===== config.mk =====
export PLATFORM = ihp-sg13g2
export DESIGN_NAME = timed_sabotuer
export DESIGN_NICKNAME = d
export VERILOG_FILES = /design/src/rtl/timed_sabotuer.sv
export SDC_FILE = /design/constraint.sdc
export NUM_CORES = 1
export LEC_CHECK = 0
export ABC_CLOCK_PERIOD_IN_PS = 2600
export BUFFER_PORTS_ARGS = -buffer_cell sg13g2_buf_2
export CAP_MARGIN = 20
export CORE_ASPECT_RATIO = 1.2
export CORE_UTILIZATION = 63
export CTS_BUF_LIST = sg13g2_buf_16
export DETAILED_ROUTE_END_ITERATION = 10
export HOLD_SLACK_MARGIN = 0.12
export PLACE_DENSITY = 0.95
export SLEW_MARGIN = 20
export SYNTH_ARGS = -nofsm -noshare
export SYNTH_HDL_FRONTEND = slang
export SYNTH_SLANG_ARGS = --single-unit

===== constraint.sdc =====
create_clock -name i_clk -period 2.6 [get_ports i_clk]
set_clock_uncertainty 0.05 [all_clocks]
set_input_delay 0.52 -clock i_clk [delete_from_list [all_inputs] [get_ports i_clk]]
set_output_delay 0.52 -clock i_clk [all_outputs]
set_load 0.02 [all_outputs]

===== src/rtl/timed_sabotuer.sv =====
// ---------------------------------------------------------------------------
// timed_sabotuer
// Time-controlled fault saboteur placed in-line on a WIDTH-bit datapath net.
// Applies stuck-at-0, stuck-at-1 or bit-flip faults to the bits selected by a
// latched mask. Injection starts a programmable delay after arming and follows
// one of four timing modes: permanent, transient, window or intermittent.
// Data passes through combinationally; only the fault-enable timing is held
// in registers.
//
// Ports
//   i_clk, i_rst_n : clock, asynchronous active-low reset
//   i_data         : fault-free bus value
//   o_data         : possibly faulty bus value (combinational from i_data)
//   i_arm          : arm request, latches mask/ctrl/mode/dur (IDLE or DONE only)
//   i_clear        : abort to IDLE, wins over arm and every transition
//   i_mask         : bits to sabotage (1 = target)
//   i_ctrl         : 00 stuck-at-0, 01 stuck-at-1, 1x bit flip
//   i_mode         : 00 permanent, 01 transient, 10 window, 11 intermittent
//   i_delay        : cycles from the arm edge to the first faulty cycle
//   i_dur          : window length / intermittent half-period (0 acts as 1)
//   o_active       : fault currently applied to o_data
//   o_done         : transient or window sequence finished
// ---------------------------------------------------------------------------
module timed_sabotuer #(
  parameter int unsigned WIDTH = 8,
  parameter int unsigned CNT_W = 16
) (
  input  logic             i_clk,
  input  logic             i_rst_n,
  input  logic [WIDTH-1:0] i_data,
  output logic [WIDTH-1:0] o_data,
  input  logic             i_arm,
  input  logic             i_clear,
  input  logic [WIDTH-1:0] i_mask,
  input  logic [1:0]       i_ctrl,
  input  logic [1:0]       i_mode,
  input  logic [CNT_W-1:0] i_delay,
  input  logic [CNT_W-1:0] i_dur,
  output logic             o_active,
  output logic             o_done
);

  localparam logic [1:0] S_IDLE   = 2'd0;
  localparam logic [1:0] S_WAIT   = 2'd1;
  localparam logic [1:0] S_INJECT = 2'd2;
  localparam logic [1:0] S_DONE   = 2'd3;

  localparam logic [1:0] M_PERM   = 2'b00;
  localparam logic [1:0] M_TRANS  = 2'b01;
  localparam logic [1:0] M_WINDOW = 2'b10;
  localparam logic [1:0] M_INTER  = 2'b11;

  logic [1:0]       state_q, state_d;
  logic [CNT_W-1:0] cnt_q, cnt_d;
  logic             phase_q, phase_d;
  logic [WIDTH-1:0] mask_q, mask_d;
  logic [1:0]       ctrl_q, ctrl_d;
  logic [1:0]       mode_q, mode_d;
  logic [CNT_W-1:0] dur_q, dur_d;
  logic             done_q, done_d;
  logic             active_q, active_d;

  // Reload values for the duration counter (a duration of 0 counts as 1).
  logic [CNT_W-1:0] arm_dur_m1_c;
  logic [CNT_W-1:0] lat_dur_m1_c;
  assign arm_dur_m1_c = (i_dur == '0) ? '0 : i_dur - CNT_W'(1);
  assign lat_dur_m1_c = (dur_q == '0) ? '0 : dur_q - CNT_W'(1);

  // Next-state and timing control.
  always_comb begin
    state_d  = state_q;
    cnt_d    = cnt_q;
    phase_d  = phase_q;
    mask_d   = mask_q;
    ctrl_d   = ctrl_q;
    mode_d   = mode_q;
    dur_d    = dur_q;
    done_d   = done_q;

    if (i_clear) begin
      state_d = S_IDLE;
      cnt_d   = '0;
      phase_d = 1'b0;
      done_d  = 1'b0;
    end else begin
      case (state_q)
        S_IDLE, S_DONE: begin
          if (i_arm) begin
            mask_d = i_mask;
            ctrl_d = i_ctrl;
            mode_d = i_mode;
            dur_d  = i_dur;
            done_d = 1'b0;
            if (i_delay == '0) begin
              state_d = S_INJECT;
              phase_d = 1'b1;
              cnt_d   = arm_dur_m1_c;
            end else begin
              state_d = S_WAIT;
              phase_d = 1'b0;
              cnt_d   = i_delay - CNT_W'(1);
            end
          end
        end
        S_WAIT: begin
          if (cnt_q == '0) begin
            state_d = S_INJECT;
            phase_d = 1'b1;
            cnt_d   = lat_dur_m1_c;
          end else begin
            cnt_d = cnt_q - CNT_W'(1);
          end
        end
        S_INJECT: begin
          case (mode_q)
            M_PERM: begin
            end
            M_TRANS: begin
              state_d = S_DONE;
              phase_d = 1'b0;
              done_d  = 1'b1;
            end
            M_WINDOW: begin
              if (cnt_q == '0) begin
                state_d = S_DONE;
                phase_d = 1'b0;
                done_d  = 1'b1;
              end else begin
                cnt_d = cnt_q - CNT_W'(1);
              end
            end
            M_INTER: begin
              // Toggle on/off every dur' cycles, starting with the on phase.
              if (cnt_q == '0) begin
                phase_d = ~phase_q;
                cnt_d   = lat_dur_m1_c;
              end else begin
                cnt_d = cnt_q - CNT_W'(1);
              end
            end
            default: begin
            end
          endcase
        end
        default: begin
          state_d = S_IDLE;
        end
      endcase
    end
  end

  // Fault enable follows the next state so o_active is a plain register.
  assign active_d = (state_d == S_INJECT) && phase_d;

  // State and configuration registers.
  always_ff @(posedge i_clk or negedge i_rst_n) begin
    if (!i_rst_n) begin
      state_q  <= S_IDLE;
      cnt_q    <= '0;
      phase_q  <= 1'b0;
      mask_q   <= '0;
      ctrl_q   <= '0;
      mode_q   <= '0;
      dur_q    <= '0;
      done_q   <= 1'b0;
      active_q <= 1'b0;
    end else begin
      state_q  <= state_d;
      cnt_q    <= cnt_d;
      phase_q  <= phase_d;
      mask_q   <= mask_d;
      ctrl_q   <= ctrl_d;
      mode_q   <= mode_d;
      dur_q    <= dur_d;
      done_q   <= done_d;
      active_q <= active_d;
    end
  end

  // Zero-latency fault application on the masked bits.
  logic [WIDTH-1:0] eff_mask_c;
  assign eff_mask_c = active_q ? mask_q : '0;

  always_comb begin
    o_data = i_data;
    if (ctrl_q[1]) begin
      o_data = i_data ^ eff_mask_c;
    end else if (ctrl_q[0]) begin
      o_data = i_data | eff_mask_c;
    end else begin
      o_data = i_data & ~eff_mask_c;
    end
  end

  assign o_active = active_q;
  assign o_done   = done_q;

endmodule


==> impl_metrics.yaml, run 1 <==
drt:
  vias: 3965
  vias_per_cell: 7.37
  dr.first_iter.drc_count: 462
  wl_per_cell_um: 27.9
  wl_mm: 15.0
  ant_nets: 0
  drc: 0
  dr.pass1.iters: 5
setup_path:
  required_ns: 2.60
  cp-startpoint: "i_dur[0]"
  critical_path_arrival_ns: 2.06
  crit_chain: "buf_2, nor4_2, nand3b_1, nor2b_1, buf_1, o21ai_1, a21oi_1, nor3_1, a21o_1"
  path_class: "input port to register"
  worst-path-max-fanout: 7
  cp-end-kind: "register"
  timing.rr.start: "cnt_q[0]$_DFFE_PN0P_"
  slowest_stage: "nor2b_1"
  max_stage_delay_ns: 0.31
  start_kind: "input port"
sta:
  rsz0062_at_grt: "false"
  relSlewSlack_pct: 85.0
  setup_tns_ns: 0
  tightest_slew_ns: 0.377
  maxSlewViolCount: 0
  fanout_violations: 0
  timing.final.crit_share_pct: 79.4
  whs_ns: 0.277
  setup_viol: 0
  fmax_mhz: 485
  period_needed_ns: 2.06
  hold_violations: 0
global_routing:
  grt_max_degree: 9
  grt_pass1_wl_mm: 23.9
  grt_pass1_vias: 3700
  groute.usage.overall_pct: 10.8
  overflow: 0
  antenna_found_initial: 0
floorplan:
  num_io_pins: 66
  num_tap_cells: 0
  dieArea_um2: 19400
  rows: 29
  die_y_um: 149
  core_area_um2: 10400
  start_util_pct: 66.1
  die_w_um: 130
power_and_ir_drop:
  peakVddDrop_v: 0.00264
  p_per_area_nw_per_um2: 432
  p_leak_nw: 218
  power.total_mw: 3.32
run_status:
  status: "finished, final reports clean"
layout:
  syn_to_final_growth_pct: 12.1
  nets: 589
  drive_gt1_share_pct: 16.2
  antenna_cells: 0
logic_synthesis:
  syn-mean-instance-area_um2: 14.8
  synth_cell_types: 35
  synth_cells: 463
  synth_nets: 519
  synth_area_um2: 6850
  synth_warnings: 1
  yosys.area.top_type: "dfrbpq_1"
  synth_top_area_share_pct: 35.0
  ys_seq_area_share_pct: 35.0
  synth_common_cells: "49 x dfrbpq_1, 49 x o21ai_1, 34 x nor2_1"
  synth-main-ff-cell: "dfrbpq_1"
  synth_area_leaders: "dfrbpq_1 35%, mux2_1 8.5%, o21ai_1 6.5%"
  synth_seq_cells: 49
placed_design:
  place_congestion: 0.523
  hpwl_mm: 11.7
  port-buffer-count: 65
worst_hold_path:
  hold_path.startpoint: "cnt_q[2]$_DFFE_PN0P_"
  holdCritPathClass: "register to register"
clock_network:
  root_buffer: "buf_16"
  cts_tree: "done"
  cts.path.max_buffers: 2
  clk_pin_slew_worst_paths_ns: 0.02
  h-tree-depth: 3
  clk_latency_ns: 0.16
  cts_hold_buffers: 0
  cts_buffers: 9
  cts_setup_buffers: 0
  cts_sinks: 49
  ctsResizeCount: 0
job:
  max_cap_viol_count: 0
==> placed cells by master, fill, tap and decap left out, drive strengths merged <==
cell / n
xor2: 12
a21o: 6
nor2b: 21
or3: 2
mux2: 32
and3: 3
buf: 101
a21oi: 32
and2: 12
or4: 7
o21ai: 49
nor2: 34
inv: 21
xnor2: 18
a22oi: 5
nand3b: 3
dfrbpq: 49
or2: 2
nand3: 22
nor3: 26
and4: 1
nand2b: 8
nor4: 20
nand2: 33
nand4: 6
a221oi: 13
==> metal layers <==
layer	routed length [um]	vias up	share of wire, %	track usage (%)
Metal1	-	1840	-	-
Metal2	7530	1834	50	31.3
Metal5	95	-	0.63	0
Metal3	5900	281	39	14.1
Metal4	1510	10	10	0.273
==> worst max-delay path, delay by kind of cell <==
family | cells | cell delay, ns
buf+inv | 2 | 0.30
compound gates | 3 | 0.30
simple gates | 4 | 0.95
==> area by class of cell <==
class,instances,area [um2]
fill,462,2680
timing repair buffer,92,787
clock buffer,9,408
sequential,49,2400
multi-input combinational,367,3970
clock inverter,7,38.1
inverter,14,81.6
==> final timing paths <==
path / end / slack, ns / cells after the start
worst max-delay path: cnt_q[4]$_DFFE_PN0P_ / 0.54 / 9
max in group asynchronous: dur_q[10]$_DFFE_PN0P_ / 1.42 / 3
worst max register to register: cnt_q[14]$_DFFE_PN0P_ / 0.65 / 9
worst min-delay path: cnt_q[2]$_DFFE_PN0P_ / 0.28 / 2
worst min register to register: cnt_q[2]$_DFFE_PN0P_ / 0.28 / 2
min in group asynchronous: cnt_q[3]$_DFFE_PN0P_ / 0.54 / 1
==> through the flow <==
step / cell area, um2 / utilization [%] / cells / setup slack, ns
floorplan: 6850 / - / 463 / 0.800
global placement: 7240 / 69.8 / 522 / 0.500
detailed placement: 7240 / 69.8 / 522 / 0.437
CTS: 7680 / 74.1 / 538 / 0.583
global route: 7680 / 74.1 / 538 / 0.448
finish: 7680 / 74.1 / 538 / 0.537
==> sequential cells by signal, summed over array words and instances, names as in the netlist <==
signal	count
ctrl_q	2
dur_q	16
mode_q	2
o_done	1
o_active	1
state_q	2
cnt_q	16
mask_q	8
phase_q	1
==> report_power, final <==
part           internal, mW  switching, mW
combinational         0.423          0.514
clock                 0.511          0.237
sequential             1.41          0.217
==> kinds of logic after synthesis <==
group                  share of synthesized area (%)
multiplexers                                    8.47
XOR/XNOR                                        6.36
buffers and inverters                           7.07
AO/OA/AOI/OAI                                   15.5
AND/OR/NAND/NOR                                 27.6
flip-flops                                      35.0
(Power assumes the default switching activity.)
==> inputs of run 2 (changes only) <==
- ABC_CLOCK_PERIOD_IN_PS: 2600 -> 1800
- CORE_UTILIZATION: 63 -> 53
- PLACE_DENSITY: 0.95 -> 0.9
- clock period: 2.6 -> 1.8 ns (I/O delays scaled with it)
==> impl_metrics.yaml, run 2 (same netlist as run 1, synthesis figures left out) <==
placed_design:
  dp_slack_ns: -0.0158
  port-buffer-count: 65
  hpwl_mm: 11.7
  place_congestion: 0.516
global_routing:
  antenna_found_initial: 0
  overflow: 0
  grt_pass1_wl_mm: 23.4
  grt_max_degree: 9
  grt_pass1_vias: 3703
  groute.usage.overall_pct: 9.22
floorplan:
  dieArea_um2: 22100
  core_area_um2: 12500
  num_tap_cells: 0
  start_util_pct: 54.9
  num_io_pins: 66
  die_w_um: 139
  rows: 32
  die_y_um: 160
layout:
  final_cell_mix: "67 x buf_2, 49 x o21ai_1, 49 x dfrbpq_1"
  fill_cells: 638
  drive_gt1_share_pct: 16.8
  multi_input_area_um2: 3980
  syn_to_final_growth_pct: 15.2
  mostFrequentLayoutCell: "buf_2"
  nets: 609
  seq_area_um2: 2400
  antenna_cells: 0
  top_regs: "cnt_q x16, dur_q x16, mask_q x8"
drt:
  dr.first_iter.drc_count: 278
  ant_nets: 0
  dr.pass1.iters: 4
  vias_per_cell: 6.85
  wl_mm: 14.6
  vias: 3820
  drc: 0
  wl_per_cell_um: 26.2
sta:
  hold_violations: 0
  fin_ws_ns: 0.131
  relSlewSlack_pct: 86.0
  maxSlewViolCount: 0
  setup_viol: 0
  fmax_mhz: 599
  tightest_slew_ns: 0.352
  fanout_violations: 0
  timing.final.crit_share_pct: 92.7
  rsz0062_at_grt: "false"
  setup_tns_ns: 0
  period_needed_ns: 1.67
setup_path:
  path_class: "register to register"
  start_kind: "register"
  crit_chain: "or4_1, or3_2, nor3_2, buf_1, nand4_1, nand3_1, nand4_1, nand4_1"
  crit_top_cell: "nand4_1"
  slowest_stage: "or4_1"
  worst-path-max-fanout: 8
  cp-end-kind: "register"
  critical_path_arrival_ns: 1.66
  max_stage_delay_ns: 0.30
  cp.buffers_inverters: 1
  crit_family: "simple AND/OR/NAND/NOR gates"
  required_ns: 1.79
power_and_ir_drop:
  peakVddDrop_v: 0.00556
  p_leak_nw: 336
  p_per_area_nw_per_um2: 608
  power.total_mw: 4.80
worst_hold_path:
  holdCritPathClass: "register to register"
clock_network:
  h-tree-depth: 3
  root_buffer: "buf_16"
  clk_pin_slew_worst_paths_ns: 0.02
  cts_buffers: 9
  cts_tree: "done"
  cts.path.max_buffers: 2
  cts_sinks: 49
  clk_latency_ns: 0.16
run_status:
  status: "finished, final reports clean"
job:
  max_cap_viol_count: 0
run 2: cell count changes in the layout (fill, tap and decap cells not counted):
cell     change
nor4_2       +1
buf_2        +1
nor2b_2      +1
nor2b_1      -1
buf_1       +15
buf_4        +2
buf_8        +2
nor4_1       -1
run 2: path summary, 6_finish.rpt:
| check | startpoint | to | slack [ns] | cells past startpoint |
|---|---|---|---|---|
| worst max-delay path | cnt_q[0]$_DFFE_PN0P_ | cnt_q[6]$_DFFE_PN0P_ | 0.13 | 8 |
| worst min-delay path | cnt_q[8]$_DFFE_PN0P_ | cnt_q[8]$_DFFE_PN0P_ | 0.27 | 2 |
| worst max register to register | cnt_q[0]$_DFFE_PN0P_ | cnt_q[6]$_DFFE_PN0P_ | 0.13 | 8 |
| worst min register to register | cnt_q[8]$_DFFE_PN0P_ | cnt_q[8]$_DFFE_PN0P_ | 0.27 | 2 |
| max in group asynchronous | i_rst_n | cnt_q[1]$_DFFE_PN0P_ | 0.84 | 3 |
| min in group asynchronous | i_rst_n | ctrl_q[1]$_DFFE_PN0P_ | 0.40 | 1 |
run 2: area by class of cell:
cell class	instances	area share (%)
multi-input cells	367	50.4
flip-flops and latches	49	30.4
clock buffers	9	5.17
inverters	14	1.03
repair buffers	112	12.4
clock inverters	7	0.483
run 2: metrics by stage:
| stage | std cells | hold WS (ns) | util [%] | instance area (um2) |
|---|---|---|---|---|
| after CTS | 555 | 0.264 | 62.8 | 7850 |
| after floorplan | 463 | 0.228 | - | 6850 |
| after global placement | 539 | 0.240 | 59.3 | 7400 |
| after detailed placement | 539 | 0.250 | 59.3 | 7400 |
| final | 558 | 0.275 | 63.2 | 7890 |
| after global routing | 558 | 0.281 | 63.2 | 7890 |
run 2: metal layers:
metal,wire [um],up-vias,GRT usage (%)
Metal4,1010,0,0.355
Metal3,6130,184,13.5
Metal1,-,1882,-
Metal5,0,-,0
Metal2,7480,1754,24.4
run 2: where the power goes:
part / internal, mW / switching, mW
logic: 0.631 / 0.737
registers: 2.04 / 0.307
clock network: 0.738 / 0.345
total: 3.41 / 1.39
run 2: worst reg2reg max path, stage by stage (launching register included):
cell	delay [ns]
dfrbpq_1	0.22
or4_1	0.31
or3_2	0.27
nor3_2	0.11
buf_1	0.15
nand4_1	0.13
nand3_1	0.09
nand4_1	0.14
nand4_1	0.08
run 2: timing repair:
item / in CTS / in global routing
endpoints found under the setup margin: 0 / 6
setup buffers: 0 / 3
endpoints found under the hold margin: 0 / 0
resized for setup: 0 / 2
hold buffers: 0 / 0
==> inputs of run 3 (changes only) <==
- CORE_UTILIZATION: 53 -> 48
- PLACE_DENSITY: 0.9 -> 0.83
==> impl_metrics.yaml, run 3 (same netlist as run 1, synthesis figures left out) <==
worst_hold_path:
  min_to: "cnt_q[8]$_DFFE_PN0P_"
  worstHoldPathCells: 2
  holdCritPathClass: "register to register"
  hold_path.startpoint: "cnt_q[8]$_DFFE_PN0P_"
clock_network:
  clk_pin_slew_worst_paths_ns: 0.02
  cts_tree: "done"
  cts_setup_buffers: 0
  root_buffer: "buf_16"
  cts_sinks: 49
  cts_hold_buffers: 0
  h-tree-depth: 3
  cts_buffers: 9
  cts.path.max_buffers: 2
  ctsResizeCount: 0
  clk_latency_ns: 0.16
global_routing:
  groute.usage.overall_pct: 8.30
  grt_max_degree: 9
  grtUsagemetal3_pct: 11.8
  use_metal4_pct: 0.134
  grt_pass1_vias: 3689
  overflow: 0
  grt_pass1_wl_mm: 23.1
  antenna_found_initial: 0
  grt.metal2_usage_pct: 22.7
  busiest_layer: "Metal2"
sta:
  fin_ws_ns: 0.130
  tightest_slew_ns: 0.341
  period_needed_ns: 1.67
  relSlewSlack_pct: 86.4
  rsz0062_at_grt: "false"
  fmax_mhz: 599
  hold_violations: 0
  fanout_violations: 0
  setup_tns_ns: 0
  setup_viol: 0
  timing.final.crit_share_pct: 92.8
  maxSlewViolCount: 0
drt:
  vias_per_cell: 6.78
  dr.first_iter.drc_count: 377
  vias: 3772
  dr.pass1.iters: 5
  wl_mm: 14.5
  drc: 0
  ant_nets: 0
  wl_per_cell_um: 26.2
setup_path:
  path_class: "register to register"
  crit_chain: "or4_1, or3_2, nor4_1, xnor2_1, o21ai_1, a221oi_1, a221oi_1"
  start_kind: "register"
  r2r_end: "cnt_q[14]$_DFFE_PN0P_"
  max_stage_delay_ns: 0.31
  reg2reg_depth: 7
  crit_top_cell: "a221oi_1"
  r2r_slack_ns: 0.13
  required_ns: 1.78
  worst-path-max-fanout: 7
  timing.rr.start: "cnt_q[0]$_DFFE_PN0P_"
  critical_path_arrival_ns: 1.65
  slowest_stage: "or4_1"
  cp-end-kind: "register"
layout:
  top_regs: "cnt_q x16, dur_q x16, mask_q x8"
  layout.cells.non_filler: 556
  antenna_cells: 0
  final_core_util_pct: 56.4
  final_cell_mix: "71 x buf_2, 49 x o21ai_1, 49 x dfrbpq_1"
  drive_gt1_share_pct: 17.1
  nets: 607
  mostFrequentLayoutCell: "buf_2"
  syn_to_final_growth_pct: 14.8
floorplan:
  num_io_pins: 66
  rows: 34
  num_tap_cells: 0
  die_y_um: 166
  start_util_pct: 49.1
  core_area_um2: 13900
  die_w_um: 144
  dieArea_um2: 23900
placed_design:
  place_congestion: 0.536
  dp_slack_ns: 0.0589
  port-buffer-count: 65
  hpwl_mm: 11.8
  dpl.cell_count: 540
power_and_ir_drop:
  power.total_mw: 4.79
  peakVddDrop_v: 0.00928
  p_per_area_nw_per_um2: 610
  p_leak_nw: 425
job:
  max_cap_viol_count: 0
run_status:
  status: "finished, final reports clean"
## run 3: worst max-delay path by stage
stage | from | end | slack [ns] | depth (start not counted)
3_5_place_dp | i_delay[6] | cnt_q[13]$_DFFE_PN0P_ | 0.06 | 8
5_1_grt | cnt_q[0]$_DFFE_PN0P_ | state_q[0]$_DFF_PN0_ | 0.01 | 8
2_1_floorplan | i_dur[9] | cnt_q[5]$_DFFE_PN0P_ | 0.16 | 10
6_report | cnt_q[0]$_DFFE_PN0P_ | cnt_q[14]$_DFFE_PN0P_ | 0.13 | 7
3_3_place_gp | i_delay[0] | cnt_q[1]$_DFFE_PN0P_ | 0.09 | 9
4_1_cts | cnt_q[0]$_DFFE_PN0P_ | state_q[0]$_DFF_PN0_ | 0.15 | 8
## run 3: final cells by class
class | count | area [um2]
Timing Repair Buffer | 110 | 967
Inverter | 14 | 81.6
Fill cell | 774 | 6080
Multi-Input combinational cell | 367 | 3970
Clock buffer | 9 | 408
Sequential cell | 49 | 2400
Clock inverter | 7 | 38.1
## run 3: report_power, final
part,total (mW),switching [mW],internal (mW)
clock,1.08,0.346,0.738
sequential,2.34,0.302,2.04
combinational,1.36,0.731,0.633
total,4.79,1.38,3.41
## run 3: critical path: cells and delay by family (launching register included)
kind | cells | cell delay [ns]
AND/OR/NAND/NOR | 3 | 0.81
XOR/XNOR | 1 | 0.13
AO/OA/AOI/OAI | 3 | 0.32
flip-flops | 1 | 0.22
## run 3: metrics by stage
step	hold WS [ns]	instance area (um2)
2_1_floorplan	0.228	6850
3_5_place_dp	0.257	7420
6_report	0.270	7860
3_3_place_gp	0.252	7420
4_1_cts	0.264	7860
5_1_grt	0.278	7860
## run 3: per-layer routing
metal | vias up | routed length (um)
Metal2 | 1726 | 7720
Metal5 | - | 2
Metal4 | 2 | 862
Metal3 | 172 | 5970
Metal1 | 1872 | -
